$ cat src/rtl/seq_div_pkg.sv
// Shared types and sizing for the sequential 8/4 restoring divider.
// Latency: n/a (declarations only).
// Backpressure: n/a.
package seq_div_pkg;

    localparam int DIVIDEND_W = 8;
    localparam int DIVISOR_W  = 4;
    localparam int ITERATIONS = 8;
    localparam int CNT_W      = $clog2(ITERATIONS);

    typedef enum logic [1:0] {
        ST_IDLE = 2'd0,
        ST_RUN  = 2'd1,
        ST_DONE = 2'd2
    } state_t;

endpackage

$ cat src/rtl/div_step.sv
// One restoring-division iteration: shift in a dividend bit, compare, subtract.
// Latency: purely combinational.
// Backpressure: none; evaluated every cycle, used only while the FSM runs.
module div_step
    import seq_div_pkg::*;
(
    input  logic [DIVISOR_W-1:0] p_in,
    input  logic                 dvd_bit,
    input  logic [DIVISOR_W-1:0] divisor,
    output logic [DIVISOR_W-1:0] p_out,
    output logic                 q_bit
);

    // The stored remainder is always below the divisor, so four bits hold it;
    // the shifted trial value needs the fifth bit.
    logic [DIVISOR_W:0] shifted;

    assign shifted = {p_in, dvd_bit};

    // Restore-or-subtract decision; the result always fits back in four bits.
    always_comb begin
        q_bit = 1'b0;
        p_out = shifted[DIVISOR_W-1:0];
        if (shifted >= {1'b0, divisor}) begin
            q_bit = 1'b1;
            p_out = DIVISOR_W'(shifted - {1'b0, divisor});
        end
    end

endmodule

$ cat src/rtl/seq_div8x4.sv
// Sequential unsigned 8-bit by 4-bit restoring divider, one quotient bit per cycle.
// Latency: done pulses 9 cycles after an accepted start (1 cycle if divisor is 0).
// Backpressure: start is ignored while busy; results hold until the next accepted start.
module seq_div8x4
    import seq_div_pkg::*;
(
    input  logic                  clk,
    input  logic                  rst_n,
    input  logic                  start,
    input  logic [DIVIDEND_W-1:0] a,
    input  logic [DIVISOR_W-1:0]  b,
    output logic                  busy,
    output logic                  done,
    output logic [DIVIDEND_W-1:0] q,
    output logic [DIVISOR_W-1:0]  r,
    output logic                  div_zero
);

    state_t                state;
    state_t                state_next;
    logic                  accept;
    logic                  last_iter;

    // Dividend bits shift out of the top while quotient bits shift in at the
    // bottom, so after the last iteration this register holds the quotient.
    logic [DIVIDEND_W-1:0] dvd;
    logic [DIVISOR_W-1:0]  dsr;
    logic [DIVISOR_W-1:0]  p;
    logic [CNT_W-1:0]      cnt;

    logic [DIVISOR_W-1:0]  p_step;
    logic                  q_bit;

    assign accept    = start && (state != ST_RUN);
    assign last_iter = (cnt == CNT_W'(ITERATIONS - 1));
    assign busy      = (state == ST_RUN);
    assign done      = (state == ST_DONE);

    div_step u_step (
        .p_in    (p),
        .dvd_bit (dvd[DIVIDEND_W-1]),
        .divisor (dsr),
        .p_out   (p_step),
        .q_bit   (q_bit)
    );

    // Next-state selection; a zero divisor skips RUN entirely.
    always_comb begin
        state_next = state;
        case (state)
            ST_IDLE, ST_DONE: begin
                if (start) begin
                    state_next = (b == '0) ? ST_DONE : ST_RUN;
                end else begin
                    state_next = ST_IDLE;
                end
            end
            ST_RUN: begin
                if (last_iter) begin
                    state_next = ST_DONE;
                end
            end
            default: state_next = ST_IDLE;
        endcase
    end

    // State register, operand capture, iteration datapath and result latch.
    always_ff @(posedge clk) begin
        if (!rst_n) begin
            state    <= ST_IDLE;
            dvd      <= '0;
            dsr      <= '0;
            p        <= '0;
            cnt      <= '0;
            q        <= '0;
            r        <= '0;
            div_zero <= 1'b0;
        end else begin
            state <= state_next;
            if (accept) begin
                dvd <= a;
                dsr <= b;
                p   <= '0;
                cnt <= '0;
                if (b == '0) begin
                    q        <= '1;
                    r        <= a[DIVISOR_W-1:0];
                    div_zero <= 1'b1;
                end
            end else if (state == ST_RUN) begin
                dvd <= {dvd[DIVIDEND_W-2:0], q_bit};
                p   <= p_step;
                cnt <= cnt + 1'b1;
                // Outputs only change on the final iteration so no partial
                // quotient is ever visible.
                if (last_iter) begin
                    q        <= {dvd[DIVIDEND_W-2:0], q_bit};
                    r        <= p_step;
                    div_zero <= 1'b0;
                end
            end
        end
    end

endmodule

$ cat config.mk
export PLATFORM = asap7
export DESIGN_NAME = seq_div8x4
export DESIGN_NICKNAME = d
export VERILOG_FILES = /design/src/rtl/seq_div_pkg.sv /design/src/rtl/div_step.sv /design/src/rtl/seq_div8x4.sv
export SDC_FILE = /design/constraint.sdc
export NUM_CORES = 1
export LEC_CHECK = 0
export ABC_AREA = 0
export BUFFER_PORTS_ARGS = -buffer_cell BUFx3_ASAP7_75t_R
export CORE_ASPECT_RATIO = 1.2
export CORE_MARGIN = 1
export CORE_UTILIZATION = 45
export CORNER = TC
export DETAILED_ROUTE_END_ITERATION = 10
export GPL_TIMING_DRIVEN = 0
export PLACE_DENSITY = 0.7
export SETUP_SLACK_MARGIN = 15.0
export SYNTH_ARGS = -nofsm -noshare
export SYNTH_HDL_FRONTEND = slang
export SYNTH_SLANG_ARGS = --single-unit
export TNS_END_PERCENT = 5
$ cat constraint.sdc
# times in ps, capacitances in fF
create_clock -name clk -period 380 [get_ports clk]
set_input_delay 38 -clock clk [delete_from_list [all_inputs] [get_ports clk]]
set_output_delay 38 -clock clk [all_outputs]
set_load 0.5 [all_outputs]
== After elaboration in Yosys (flattened, before gate mapping) ==
Index checks and enable logic that the tools add are counted.

* Memories: 0
* Register bits: 34
* Latch bits: 0
* Input bits: 15
* Bits in read-only memories: 0
* RAM bits: 0

* Multiply operators: 0
* Reduce and logical (&&, ||, !) cells: 8
* Mux-type cells: 20
* Divide/modulo/power cells: 0
* Shift-type cells: 0
* Equality and inequality tests: 6
* Add/subtract/negate cells: 2
* Magnitude comparators: 1
* Bitwise operators: 1

{| class="wikitable"
|+ Operator list
! cell !! count
|-
| two-way mux 8 bit || 6
|-
| two-way mux 4 bit || 5
|-
| two-way mux 2 bit || 3
|-
| inequality test 2 x 1 -> 1 bit (second input constant) || 3
|-
| >= comparator 5 x 4 -> 1 bit || 1
|-
| two-way mux 1 bit || 5
|-
| logical NOT 4 bit || 1
|-
| case mux 2 bit (2 select lines) || 1
|-
| nonzero test 2 bit || 2
|-
| OR reduction 2 bit || 2
|-
| subtractor 4 bit || 1
|-
| adder 3 x 1 -> 3 bit (second input constant) || 1
|-
| == test 3 bit (second input constant) || 1
|-
| AND reduction 3 bit || 1
|-
| == test 2 x 1 -> 1 bit (second input constant) || 1
|-
| == test 2 bit (second input constant) || 1
|-
| logical NOT 2 bit || 1
|-
| logical AND 1 bit || 1
|-
| inverter 1 bit || 1
|}

== Longest topological paths before layout ==
Gate-level depths: netlist (run 1).

* Word-level depth: 5
* Depth in mapped cells: 8
* Depth with buffers taken out: 8

== Modules after synthesis ==
Synthesis (run 1) repeated with hierarchy kept, for this count alone.

* Cell total of the unflattened synthesis: 206
* Area total of the unflattened synthesis: 25.296 um^2

{| class="wikitable"
|+ By module, submodules not included
! module !! sequential area each (um^2) !! area each (um^2) !! instances !! cells each
|-
| seq_div8x4 || 9.914 || 22.337 || 1 || 176
|-
| div_step || 0.000 || 2.960 || 1 || 30
|}

== Worst setup path after synthesis (run 1) ==
No wires, ideal clock.

* Kind: reg2reg
* Start: reg dsr[0]
* End: reg r[2]
* Period minus slack after synthesis: 274.3 ps
* Slack: 105.7 ps
* Arrival: 254.5 ps
* Setup time: 19.9 ps
* Cell stages (with the launch flop): 9
* Cells stage by stage: DFFHQNx1 INVx1 NAND2x1 FAx1 XNOR2x2 XNOR2x2 AND3x1 OA21x2 AO211x2

* Cells in the longest elaborated chain, start to end: 5
* Elaborated cells between the ends (all ways): 6
* Those cells by class: add/sub (1); order compare (1); mux (4)

{| class="wikitable"
|+ RTL lines
! element !! line !! text
|-
| start: declaration || seq_div8x4.sv:27 || <nowiki>logic [DIVISOR_W-1:0] dsr;</nowiki>
|-
| start signal: assignment || seq_div8x4.sv:72 || <nowiki>dsr <= '0;</nowiki>
|-
| start signal: assignment || seq_div8x4.sv:82 || <nowiki>dsr <= b;</nowiki>
|-
| subtractor 4 bit / >= comparator 5 x 4 -> 1 bit (equally long branches) || div_step.sv:26, div_step.sv:24 ||
|-
| two-way mux 4 bit * || div_step.sv:24 || <nowiki>if (shifted >= {1'b0, divisor}) begin</nowiki>
|-
| two-way mux 4 bit * || seq_div8x4.sv:96 || <nowiki>if (last_iter) begin</nowiki>
|-
| two-way mux 4 bit * || seq_div8x4.sv:90 || <nowiki>end else if (state == ST_RUN) begin</nowiki>
|-
| two-way mux 4 bit * || seq_div8x4.sv:80 || <nowiki>if (accept) begin</nowiki>
|-
| end signal: assignment || seq_div8x4.sv:87 || <nowiki>r <= a[DIVISOR_W-1:0];</nowiki>
|-
| end signal: assignment || seq_div8x4.sv:98 || <nowiki>r <= p_step;</nowiki>
|-
| end: declaration || seq_div8x4.sv:15 || <nowiki>output logic [DIVISOR_W-1:0] r,</nowiki>
|}

Every way passes the cells marked *; elsewhere a longest branch is shown, timed or not. The select of a mux whose other input is x is not followed.
A chain may end at the register's enable or synchronous reset.

== Worst setup path after layout (run 1) ==
* Start: reg state[0]
* End: out busy

* Cells in the longest elaborated chain, start to end: 1

{| class="wikitable"
|+ RTL lines
! element !! line !! text
|-
| start: declaration || seq_div8x4.sv:19 || <nowiki>state_t state;</nowiki>
|-
| start signal: assignment || seq_div8x4.sv:79 || <nowiki>state <= state_next;</nowiki>
|-
| == test 2 x 1 -> 1 bit || seq_div8x4.sv:36 || <nowiki>assign busy = (state == ST_RUN);</nowiki>
|-
| end: declaration || seq_div8x4.sv:12 || <nowiki>output logic busy,</nowiki>
|}

No other way between the ends.

==> results.md, run 1 <==
- The fill cell total of the finished layout is 333.
- The M4 wire length is 36 um.
- At the end of routability-driven placement, the weighted congestion stood at 0.516.
- The via density per instance is 6.48.
- The final antenna diode count is 0.
- STA puts the critical path data arrival time at 289 ps.
- The count of pins over their slew limit is 0.
- TritonCTS built the clock tree.
- In the final timing run, aggregate negative setup slack is 0 ps.
- The violation count after the first detailed-routing iteration is 77.
- The flow ran to the end, and the final reports show no timing, DRC or antenna violations.
- The first-pass GRT wire length is 872 um.
- The final hold slack is 13.7 ps.
- Power spread over the standard cell area amounts to 7120 nW/um^2.
- Counting along the longest clock path gives a buffer depth of 2.
- The slack of the critical path is 52.7 ps.
- The path class of the lowest-slack min-delay path is input port to flip-flop.
- The post-route antenna net violation count is 0.
- Detailed routing placed a total of 280 um of wire on M3.
- The pre-CTS setup slack is 94.7 ps.
- Clock tree synthesis inserted a total of 5 buffers.
- The post-place instance area is 32.3 um^2.
- 30 I/O pins were placed.
- Setup repair after global routing left no endpoint under its margin.
- After synthesis, the mean cell area works out to 0.133 um^2.
- The number of gates given a new drive strength after cts is 0.
- Setup violations remaining at the end of the flow were counted as 0.
- Summing every instance area after synthesis gives 28.2 um^2.
- The fraction of registers with async set/reset is 0%.
- The overall track demand over capacity in global routing is 7.00%.
- The biggest fanout along the worst timing path is 10.
- The final number of hold-violating endpoints is 0.
- The H-tree depth reported by CTS is 2.
- At the end of the flow, the number of nets in the layout was 262.
- The synthesized net count is 228.
- The cell taking the most area after synthesis is DFFHQNx1_ASAP7_75t_R.
- Post-CTS timing repair inserted 0 buffers for setup.
- The wire-length estimate of the detail-placed layout is 418 um.
- The initial core utilization is 46.9%.
- The root buffer selected by CTS is BUFx2_ASAP7_75t_R.
- The most frequently used flop master after synthesis is DFFHQNx1_ASAP7_75t_R.
- STA puts the critical path data required time at 342 ps.
- The die extent in x is 9.22 um.
- The total overflow reported by the global router is 0.
- Counting every sink on the clock net gives 34.
- For the finished layout, the period the worst path requires is 327 ps.
- The number of cells in the design after placement is 301.
- Summing all non-filler instances in the final layout gives an area of 33.1 um^2.
- The type of the worst setup path is flip-flop to output port.
- The residual DRC count is 0.
- The number of cells in the finished layout apart from fillers is 309.
- Detailed routing inserted a total of 2001 vias.
- For this run, the top clock speed supported by timing is 3060 MHz.
- In this run the vertical extent of the chip is 10.7 um.
- Clock latency on the worst-skew pair, taken at its later pin, is 52 ps.
- The total area inside the core boundary comes to 60.1 um^2.
- Clock-pin slew was measured on the worst setup and hold paths at 31 ps.
- The sum of routed wire segments on M2 is 197 um.
- The share of synthesized area in the top cell type comes to 35.2%.
- The first-pass iteration count of the detailed router is 4.
- The number of distinct library cells after synthesis is 36.
- The floorplan die area is 98.4 um^2.
- Summed over all layers, the routed wires come to 532 um.
- After detailed routing, the average wire length per cell comes to 1.72 um.
- The via count of the first global-routing pass was 1884.
- Hold repair after CTS inserted 0 buffers.
- The layout overhead on the synthesized area is 17.5%.
- The number of warnings issued by yosys is 1.
- The number of rows in the core area is 31.
- The pin count of the biggest net entering global routing is 11.
- The post-synthesis instance total is 212.
- Across the routed clock network, the largest skew measured is 4.31 ps.
- VDD sags by at most 1.81 mV.
- The number of I/O port buffers is 27.
- The share of the yosys chip area belonging to registers is 35.2%.
- Counting flops and latches in the post-synthesis netlist gives 34.
- By area the synthesized netlist is led by DFFHQNx1_ASAP7_75t_R (35%), AOI211x1_ASAP7_75t_R (6.2%), OA211x2_ASAP7_75t_R (6.2%), AND3x1_ASAP7_75t_R (5.9%), NAND2x1_ASAP7_75t_R (5.0%).
- The worst setup path is captured at an output port.
- The cell leakage power is 29.5 nW.
- At the pin with the least slew margin, the transition time is 74.7 ps.
- Across the run, the number of max-cap violations was 0.
- Dividing the final minimum period by the clock period gives 86.1%.
- The share of layout cells above drive strength 1 is 43.7%.
- STA classifies the critical path startpoint as a flip-flop.
- The worst relative slew slack is 76.6%.
-- path summary, 6_finish.rpt --
kind                  to  startpoint  slack, ps  cells past startpoint
hold / removal    dsr[1]        b[1]         14                      2
hold reg to reg     q[0]        q[0]         58                      1
setup reg to reg    r[2]      dsr[0]         95                      8
setup / recovery    busy    state[0]         53                      5
-- logic make-up (layout without fill, tap and decap cells) --
logic type / Yosys count / count (layout) / share of synthesized area (%)
and+or+nand+nor: 62 / 62 / 20.0
adders and majority gates: 1 / 1 / 0.725
AOI/OAI and AO/OA: 65 / 65 / 32.5
DFF: 34 / 34 / 35.2
xor gates and xnor gates: 3 / 3 / 1.71
buffers and inverters: 47 / 82 / 9.89
-- area by class of cell --
cell class                 instances  area (um^2)  area share (%)
buffer                            12         1.12            3.39
clock buffer                       8        0.758            2.29
timing repair buffer              27         2.36            7.14
sequential                        34         9.91            30.0
inverter                          35         1.66            5.02
tap                               62         1.81            5.46
multi-input combinational        131         15.5            46.7
-- state kept, by name, indices dropped and copies added (netlist names) --
| name | cells |
|---|---|
| cnt | 3 |
| p | 4 |
| div_zero | 1 |
| r | 4 |
| q | 8 |
| state | 2 |
| dvd | 8 |
| dsr | 4 |
-- cell usage after synthesis (3+ instances only) --
| master | count |
|---|---|
| AO221x2_ASAP7_75t_R | 6 |
| AO211x2_ASAP7_75t_R | 4 |
| INVx2_ASAP7_75t_R | 3 |
| DFFHQNx1_ASAP7_75t_R | 34 |
| AND3x1_ASAP7_75t_R | 19 |
| AOI211x1_ASAP7_75t_R | 10 |
| AO21x1_ASAP7_75t_R | 5 |
| OA211x2_ASAP7_75t_R | 15 |
| INVx1_ASAP7_75t_R | 30 |
| BUFx2_ASAP7_75t_R | 9 |
| XNOR2x2_ASAP7_75t_R | 3 |
| NAND2x1_ASAP7_75t_R | 16 |
| OA21x2_ASAP7_75t_R | 11 |
| AND2x2_ASAP7_75t_R | 10 |
| NOR2x1_ASAP7_75t_R | 5 |
| AO221x1_ASAP7_75t_R | 4 |
| AND4x1_ASAP7_75t_R | 5 |
-- layer usage --
layer	vias to the layer above	track usage, %	share of wire, %
M7	-	0	0
M6	0	0	0
M5	0	2.24	3.2
M4	19	2.38	6.8
M3	89	15.4	53
M2	1072	13.8	37
M1	821	-	-
-- placed cells by master (no fill, tap or decap), types with 6 or more instances in the layout --
master / Yosys / layout
AND2x2_ASAP7_75t_R: 10 / 10
INVx1_ASAP7_75t_R: 30 / 30
OA21x2_ASAP7_75t_R: 11 / 11
AO221x2_ASAP7_75t_R: 6 / 6
BUFx3_ASAP7_75t_R: 1 / 28
OA211x2_ASAP7_75t_R: 15 / 15
BUFx2_ASAP7_75t_R: 9 / 15
AND3x1_ASAP7_75t_R: 19 / 19
NAND2x1_ASAP7_75t_R: 16 / 16
DFFHQNx1_ASAP7_75t_R: 34 / 34
AOI211x1_ASAP7_75t_R: 10 / 10
-- power by group --
part	total (mW)	switching, mW	internal, mW	leakage (nW)
registers	0.118	0.00545	0.112	7.56
clock network	0.0671	0.0355	0.0317	0.853
logic	0.0505	0.0264	0.0242	21.1
-- worst max-delay path, cell delays in order, from the launching register on --
cell	delay, ps
DFFHQNx1_ASAP7_75t_R	69
INVx1_ASAP7_75t_R	29
NAND2x1_ASAP7_75t_R	45
INVx2_ASAP7_75t_R	34
BUFx4f_ASAP7_75t_R	36
BUFx3_ASAP7_75t_R	22
-- metrics by stage --
stage               total power [mW]  utilization [%]
CTS                            0.236             55.1
detailed placement             0.173             53.8
global placement               0.173             53.8
floorplan                      0.163                -
global route                   0.243             55.1
finish                         0.236             55.1
Note: power is estimated with default switching activity, not from simulation.
==> run 2: changes to the inputs <==
--- a/config.mk
+++ b/config.mk
@@ -14,6 +14,7 @@
 export DETAILED_ROUTE_END_ITERATION = 10
 export GPL_TIMING_DRIVEN = 0
 export PLACE_DENSITY = 0.7
+export RECOVER_POWER = 25
 export SETUP_SLACK_MARGIN = 15.0
 export SYNTH_ARGS = -nofsm -noshare
 export SYNTH_HDL_FRONTEND = slang
==> run 2 against run 1 <==
Via count about the same; power is essentially flat; global-route usage unchanged; first-iteration DRC count increased by 1.3%; die area unchanged; clock power about the same; sequential power about the same.
==> results.md, run 2 (synthesis results as in run 1) <==
- Outcome: complete, no violations (unchanged).
- The final period demand of the worst path was 327 ps (unchanged).
- Leading cell types in the layout, fill and taps excluded: DFFHQNx1_ASAP7_75t_R (34), INVx1_ASAP7_75t_R (30), BUFx2_ASAP7_75t_R (27), AND3x1_ASAP7_75t_R (19) (was DFFHQNx1_ASAP7_75t_R (34), INVx1_ASAP7_75t_R (30), BUFx3_ASAP7_75t_R (28), AND3x1_ASAP7_75t_R (19), NAND2x1_ASAP7_75t_R (16)).
- The count of pins over their slew limit came to 0 (unchanged).
- The height of the die is 10.7 um (unchanged).
- The cell leakage power is 28.7 nW (was 29.5 nW).
- The worst relative slew slack was 76.6% (unchanged).
- The path class of the lowest-slack min-delay path was input port to flip-flop (unchanged).
- The depth of the worst register-to-register path is 8 (unchanged).
- The I/O pin count is 30 (unchanged).
- The summed negative setup slack over all endpoints is 0 ps (unchanged).
- The via count of the first global-routing pass is 1884 (unchanged).
- The layout overhead on the synthesized area was 16.9% (was 17.5%).
- The final antenna diode count is 0 (unchanged).
- The number of cells in the finished layout apart from fillers was 309 (unchanged).
- The flop-to-flop setup slack is 95 ps (about the same).
- The overall track demand over capacity in global routing is 7.00% (unchanged).
- The half-perimeter wire length of the detailed placement result is 418 um (unchanged).
- The number of cells in the design after placement was 301 (unchanged).
- The endpoint required time on the critical path is 342 ps (about the same).
- The data arrival time of the critical path is 289 ps (about the same).
- The fraction of power spent switching nets is 28.6% (about the same).
- The initial core utilization is 46.9% (unchanged).
- The residual DRC count came to 0 (unchanged).
- The maximum clock path buffer count was 2 (unchanged).
- Ordered list of cells on the worst path: INVx1 -> NAND2x1 -> INVx2 -> BUFx4f -> BUFx3 (unchanged).
- The count of buffers added by post-CTS timing repair for setup came to 0 (unchanged).
- Biggest registers after layout: dvd: 8 flops, q: 8 flops (unchanged).
- The cell with the largest stage delay on the worst path is DFFHQNx1_ASAP7_75t_R (unchanged).
- The type of element capturing the critical path was an output port (unchanged).
- The first-pass GRT wire length was 872 um (unchanged).
- The share of layout cells above drive strength 1 is 43.7% (unchanged).
- The via density per instance is 6.47 (was 6.48).
- The final weighted congestion in routability-driven placement is 0.516 (unchanged).
- The first-pass iteration count of the detailed router was 4 (unchanged).
- The clock transition at the register clock pins on the worst setup and hold paths after CTS is 31 ps (about the same).
- The vias after detailed routing is 2000 (was 2001).
- The final wirelength is 532 um (unchanged).
- The final number of setup-violating endpoints is 0 (unchanged).
- The commonest non-fill, non-tap cell in the layout is DFFHQNx1_ASAP7_75t_R (unchanged).
- The kind of start point of the critical path is a flip-flop (unchanged).
- The critical hold path startpoint is b[1] (unchanged).
- The transition time at the pin with the least slew margin is 74.7 ps (unchanged).
- The floorplan core area is 60.1 um^2 (unchanged).
- The maximum vdd drop is 1.81 mV (about the same).
- The number of I/O port buffers is 27 (unchanged).
- The total net switching power is 67.3 uW (about the same).
- The cell class contributing the biggest share of worst-path delay is buffers and inverters (unchanged).
- The clock tree from TritonCTS is built (unchanged).
- The fraction of power consumed by the clock network is 28.5% (about the same).
- The worst clock skew came to 4.31 ps (unchanged).
- The H-tree depth reported by CTS came to 2 (unchanged).
- The post-layout net count is 262 (unchanged).
- The power share of the sequential group is 50.1% (was 50.0%).
- The fill cell total of the finished layout is 337 (was 333).
- The number of gates given a new drive strength after cts is 0 (unchanged).
- The buffers plus inverters on the worst setup path is 4 (unchanged).
- The endpoint of the worst-slack reg-to-reg timing path was r[2] (unchanged).
- The root buffer selected by CTS is BUFx2_ASAP7_75t_R (unchanged).
- The post-detailed-route wirelength per cell is 1.72 um (unchanged).
- The final cycle utilization of the critical path is 86.1% (unchanged).
- The number of rows in the core area is 31 (unchanged).
- The worst reg2reg path startpoint was dsr[0] (unchanged).
- The hold buffer count at cts is 0 (unchanged).
- The delay of the slowest cell on the worst path is 69 ps (about the same).
- The logic gate share of total power is 21.4% (was 21.5%).
- The TritonCTS sink count came to 34 (unchanged).
- The achievable frequency is 3060 MHz (unchanged).
- The total power per unit cell area is 7150 nW/um^2 (was 7120 nW/um^2).
- RSZ-0062 raised after global routing: false (unchanged).
- The clock buffer count from CTS is 5 (unchanged).
- The post-route antenna net violation count came to 0 (unchanged).
- The biggest fanout along the worst timing path is 10 (unchanged).
- The final number of hold-violating endpoints is 0 (unchanged).
- The pin count of the biggest net entering global routing was 11 (unchanged).
- The internal power contribution is 168 uW (about the same).
- The cell depth of the worst min-delay path is 2 (unchanged).
- The type of the worst setup path is flip-flop to output port (unchanged).
- The total overflow reported by the global router is 0 (unchanged).
- The destination of the worst hold path was dsr[1] (unchanged).
- The die extent in x is 9.22 um (unchanged).
- The violation count after the first detailed-routing iteration is 78 (was 77).
- The latest clock arrival within the worst-skew pair is 52 ps (about the same).
- The number of max-cap violations is 0 (unchanged).
- The floorplan die area was 98.4 um^2 (unchanged).
==> run 2: layer usage <==
metal	wire (um)	vias up	GRT usage (%)
M6	0	0	0
M7	0	-	0
M3	280	89	15.4
M2	199	1071	13.8
M1	-	821	-
M5	16	0	2.24
M4	35	19	2.38
==> run 2: power by group through the flow <==
stage                     clock network [mW]  registers, mW  logic (mW)
after floorplan                            0          0.122      0.0414
after global placement                     0          0.122      0.0504
after detailed placement                   0          0.122      0.0504
after CTS                             0.0680          0.118      0.0506
after global routing                  0.0715          0.118      0.0528
final                                 0.0671          0.118      0.0503
==> run 2: worst max-delay path by stage <==
stage	from	end	slack (ps)	depth (start not counted)
global route	state[0]	busy	39	5
finish	state[0]	busy	53	5
detailed placement	dsr[0]	r[2]	95	8
global placement	dsr[0]	r[2]	96	8
CTS	state[0]	busy	53	5
floorplan	dsr[0]	r[2]	106	8
==> run 2: final cells by class <==
type,instances,area [um^2],area share (%)
tap,62,1.81,5.49
buffer,12,1.12,3.41
multi-input combinational,131,15.5,47.0
timing repair buffer,27,2.19,6.64
sequential,34,9.91,30.1
clock buffer,8,0.758,2.30
inverter,35,1.66,5.05
==> run 2: worst reg2reg max path: stages, from the launching register on <==
cell and delay, ps:
DFFHQNx1_ASAP7_75t_R 64, INVx1_ASAP7_75t_R 27, NAND2x1_ASAP7_75t_R 16, FAx1_ASAP7_75t_R 26, XNOR2x2_ASAP7_75t_R 41, XNOR2x2_ASAP7_75t_R 30, AND3x1_ASAP7_75t_R 25, OA21x2_ASAP7_75t_R 22
AO211x2_ASAP7_75t_R 23
==> run 2: metrics by stage <==
stage,utilization (%),setup slack [ps],total power [mW],hold slack (ps),area [um^2]
after CTS,55.1,52.7,0.236,11.8,33.1
after global placement,53.8,96.1,0.173,58.4,32.3
final,54.8,52.7,0.235,13.7,32.9
after floorplan,-,106,0.163,55.8,28.2
after global routing,54.8,39.2,0.243,9.44,32.9
after detailed placement,53.8,94.7,0.173,59.6,32.3
==> run 3: changes to the inputs <==
--- a/config.mk
+++ b/config.mk
@@ -9,12 +9,11 @@
 export BUFFER_PORTS_ARGS = -buffer_cell BUFx3_ASAP7_75t_R
 export CORE_ASPECT_RATIO = 1.2
 export CORE_MARGIN = 1
-export CORE_UTILIZATION = 45
+export CORE_UTILIZATION = 40
 export CORNER = TC
 export DETAILED_ROUTE_END_ITERATION = 10
 export GPL_TIMING_DRIVEN = 0
-export PLACE_DENSITY = 0.7
-export RECOVER_POWER = 25
+export PLACE_DENSITY = 0.64
 export SETUP_SLACK_MARGIN = 15.0
 export SYNTH_ARGS = -nofsm -noshare
 export SYNTH_HDL_FRONTEND = slang
==> run 3 against run 2 <==
Clock power up 2%; clock skew about the same; global-route usage down 0.22 points; via count up 2.1%; highest routed layer unchanged; critical endpoint unchanged; power up 0.69%; worst setup slack better by 1.7 ps.
==> results.md, run 3 (synthesis results as in run 1) <==
- The final hold slack was 13.1 ps (was 13.7 ps).
- The post-route standard cell area excluding fillers was 33.2 um^2 (was 32.9 um^2).
- The destination of the worst hold path was dsr[1] (unchanged).
- The final cycle utilization of the critical path is 85.7% (was 86.1%).
- The total power per unit cell area is 7130 nW/um^2 (was 7150 nW/um^2).
- The root buffer selected by CTS is BUFx2_ASAP7_75t_R (unchanged).
- The share of layout cells above drive strength 1 is 43.7% (unchanged).
- The number of max-cap violations is 0 (unchanged).
- The latest clock arrival within the worst-skew pair is 52 ps (about the same).
- The M4 track demand over resource is 2.07% (was 2.38%).
- The I/O pin count is 30 (unchanged).
- The maximum vdd drop is 1.52 mV (was 1.81 mV).
- The post-detailed-route wirelength per cell is 1.81 um (was 1.72 um).
- The transition time at the pin with the least slew margin is 72.2 ps (was 74.7 ps).
- The critical hold path startpoint is b[1] (unchanged).
- The depth of the worst register-to-register path is 8 (unchanged).
- The biggest fanout along the worst timing path is 10 (unchanged).
- The clock transition at the register clock pins on the worst setup and hold paths after CTS is 31 ps (about the same).
- The worst clock skew came to 4.26 ps (was 4.31 ps).
- The worst reg2reg path startpoint is dsr[0] (unchanged).
- The type of element capturing the critical path is an output port (unchanged).
- The flop-to-flop setup slack came to 95 ps (about the same).
- The delay of the slowest cell on the worst path is 69 ps (about the same).
- The type of the worst setup path was flip-flop to output port (unchanged).
- The cell class contributing the biggest share of worst-path delay is buffers and inverters (unchanged).
- The global routing usage on M2 is 14.0% (was 13.8%).
- The via count of the first global-routing pass is 1944 (was 1884).
- The share of the core filled with cells is 49.0% (was 54.8%).
- The data arrival time of the critical path came to 288 ps (was 289 ps).
- The layer with the highest usage after global routing is M3 (unchanged).
- The violation count after the first detailed-routing iteration is 68 (was 78).
- The first-pass GRT wire length is 908 um (was 872 um).
- Outcome: complete, no violations (unchanged).
- The total overflow reported by the global router is 0 (unchanged).
- The number of cells in the design after placement is 305 (was 301).
- The pin count of the biggest net entering global routing is 11 (unchanged).
- The overall track demand over capacity in global routing is 6.78% (was 7.00%).
- Ordered list of cells on the worst path: INVx1 -> NAND2x1 -> INVx2 -> BUFx4f -> BUFx3 (unchanged).
- The floorplan die area came to 108 um^2 (was 98.4 um^2).
- The commonest non-fill, non-tap cell in the layout is DFFHQNx1_ASAP7_75t_R (unchanged).
- The clock buffer count from CTS is 5 (unchanged).
- The count of buffers added by post-CTS timing repair for setup is 0 (unchanged).
- The H-tree depth reported by CTS was 2 (unchanged).
- Biggest registers after layout: dvd: 8 flops, q: 8 flops (unchanged).
- The M3 usage came to 14.6% (was 15.4%).
- The achievable frequency is 3070 MHz (was 3060 MHz).
- The number of gates given a new drive strength after cts came to 0 (unchanged).
- The number of rows in the core area is 33 (was 31).
- The first-pass iteration count of the detailed router is 4 (unchanged).
- The worst relative slew slack came to 77.4% (was 76.6%).
- The number of cells in the finished layout apart from fillers came to 313 (was 309).
- The post-layout net count came to 262 (unchanged).
- The endpoint required time on the critical path is 342 ps (about the same).
- The kind of start point of the critical path is a flip-flop (unchanged).
- The die extent in x is 9.66 um (was 9.22 um).
- The endpoint of the worst-slack reg-to-reg timing path is r[2] (unchanged).
- The final number of setup-violating endpoints is 0 (unchanged).
- The buffers plus inverters on the worst setup path is 4 (unchanged).
- The final number of hold-violating endpoints is 0 (unchanged).
- The sum of internal, switching and leakage power is 237 uW (was 235 uW).
- The final wirelength is 567 um (was 532 um).
- The cell leakage power is 29.5 nW (was 28.7 nW).
- The slack of the critical path is 54.5 ps (was 52.7 ps).
- The residual DRC count is 0 (unchanged).
- The clock tree from TritonCTS is built (unchanged).
- The half-perimeter wire length of the detailed placement result is 435 um (was 418 um).
- The height of the die is 11.2 um (was 10.7 um).
- The via density per instance is 6.52 (was 6.47).
- The floorplan core area came to 67.8 um^2 (was 60.1 um^2).
- The hold buffer count at cts is 0 (unchanged).
- The post-place instance area is 32.5 um^2 (was 32.3 um^2).
- Leading cell types in the layout, fill and taps excluded: DFFHQNx1_ASAP7_75t_R (34), INVx1_ASAP7_75t_R (30), BUFx3_ASAP7_75t_R (28), AND3x1_ASAP7_75t_R (19), NAND2x1_ASAP7_75t_R (16) (was DFFHQNx1_ASAP7_75t_R (34), INVx1_ASAP7_75t_R (30), BUFx2_ASAP7_75t_R (27), AND3x1_ASAP7_75t_R (19)).
- The cell with the largest stage delay on the worst path is DFFHQNx1_ASAP7_75t_R (unchanged).
- The layout overhead on the synthesized area is 17.9% (was 16.9%).
- The initial core utilization came to 41.5% (was 46.9%).
- The cell depth of the worst min-delay path is 2 (unchanged).
- The final antenna diode count came to 0 (unchanged).
- The final period demand of the worst path was 326 ps (was 327 ps).
- The vias after detailed routing is 2041 (was 2000).
- The final weighted congestion in routability-driven placement is 0.551 (was 0.516).
- The pre-CTS setup slack came to 94.9 ps (was 94.7 ps).
- The TritonCTS sink count is 34 (unchanged).
- The post-route antenna net violation count is 0 (unchanged).
- The count of pins over their slew limit is 0 (unchanged).
- RSZ-0062 raised after global routing: false (unchanged).
- The number of I/O port buffers is 27 (unchanged).
- The path class of the lowest-slack min-delay path is input port to flip-flop (unchanged).
- The maximum clock path buffer count is 2 (unchanged).
- The summed negative setup slack over all endpoints is 0 ps (unchanged).
-- run 3: cell count changes in the layout (fill, tap and decap cells not counted) --
cell               delta
BUFx3_ASAP7_75t_R    +12
BUFx2_ASAP7_75t_R    -12
-- run 3: final cells by class --
class                   count  area (um^2)
plain buffers              12         1.12
inverters                  35         1.66
flip-flops and latches     34         9.91
repair buffers             27         2.36
well taps                  66         1.92
clock buffers               8        0.758
fillers                   377         34.6
multi-input cells         131         15.5
-- run 3: layer usage --
metal	part of all wire [%]	wire length, um
M4	7.2	41
M3	51	292
M5	2.3	13
M2	39	220
M7	0	0
M6	0	0
-- run 3: how the worst max path moves through the flow --
stage	start	endpoint	slack, ps	cells past startpoint
floorplan	dsr[0]	r[2]	106	8
global placement	dsr[0]	r[2]	96	8
detailed placement	dsr[0]	r[2]	95	8
CTS	state[0]	busy	53	5
global route	state[0]	busy	38	5
finish	state[0]	busy	54	5
-- run 3: where the power goes --
part / internal, mW / total, mW / switching (mW) / leakage (nW)
Sequential: 0.112 / 0.118 / 0.00544 / 7.56
Clock: 0.0317 / 0.0683 / 0.0366 / 0.853
Combinational: 0.0242 / 0.0508 / 0.0266 / 21.1
-- run 3: worst register-to-register path: cells and delay by family, from the launching register on --
kind / cells / stage delay, ps
AO/OA/AOI/OAI: 2 / 46
XOR/XNOR: 2 / 71
adder cells (fa/ha/maj): 1 / 26
buffers and inverters: 1 / 27
flip-flops: 1 / 64
AND/OR/NAND/NOR: 2 / 42
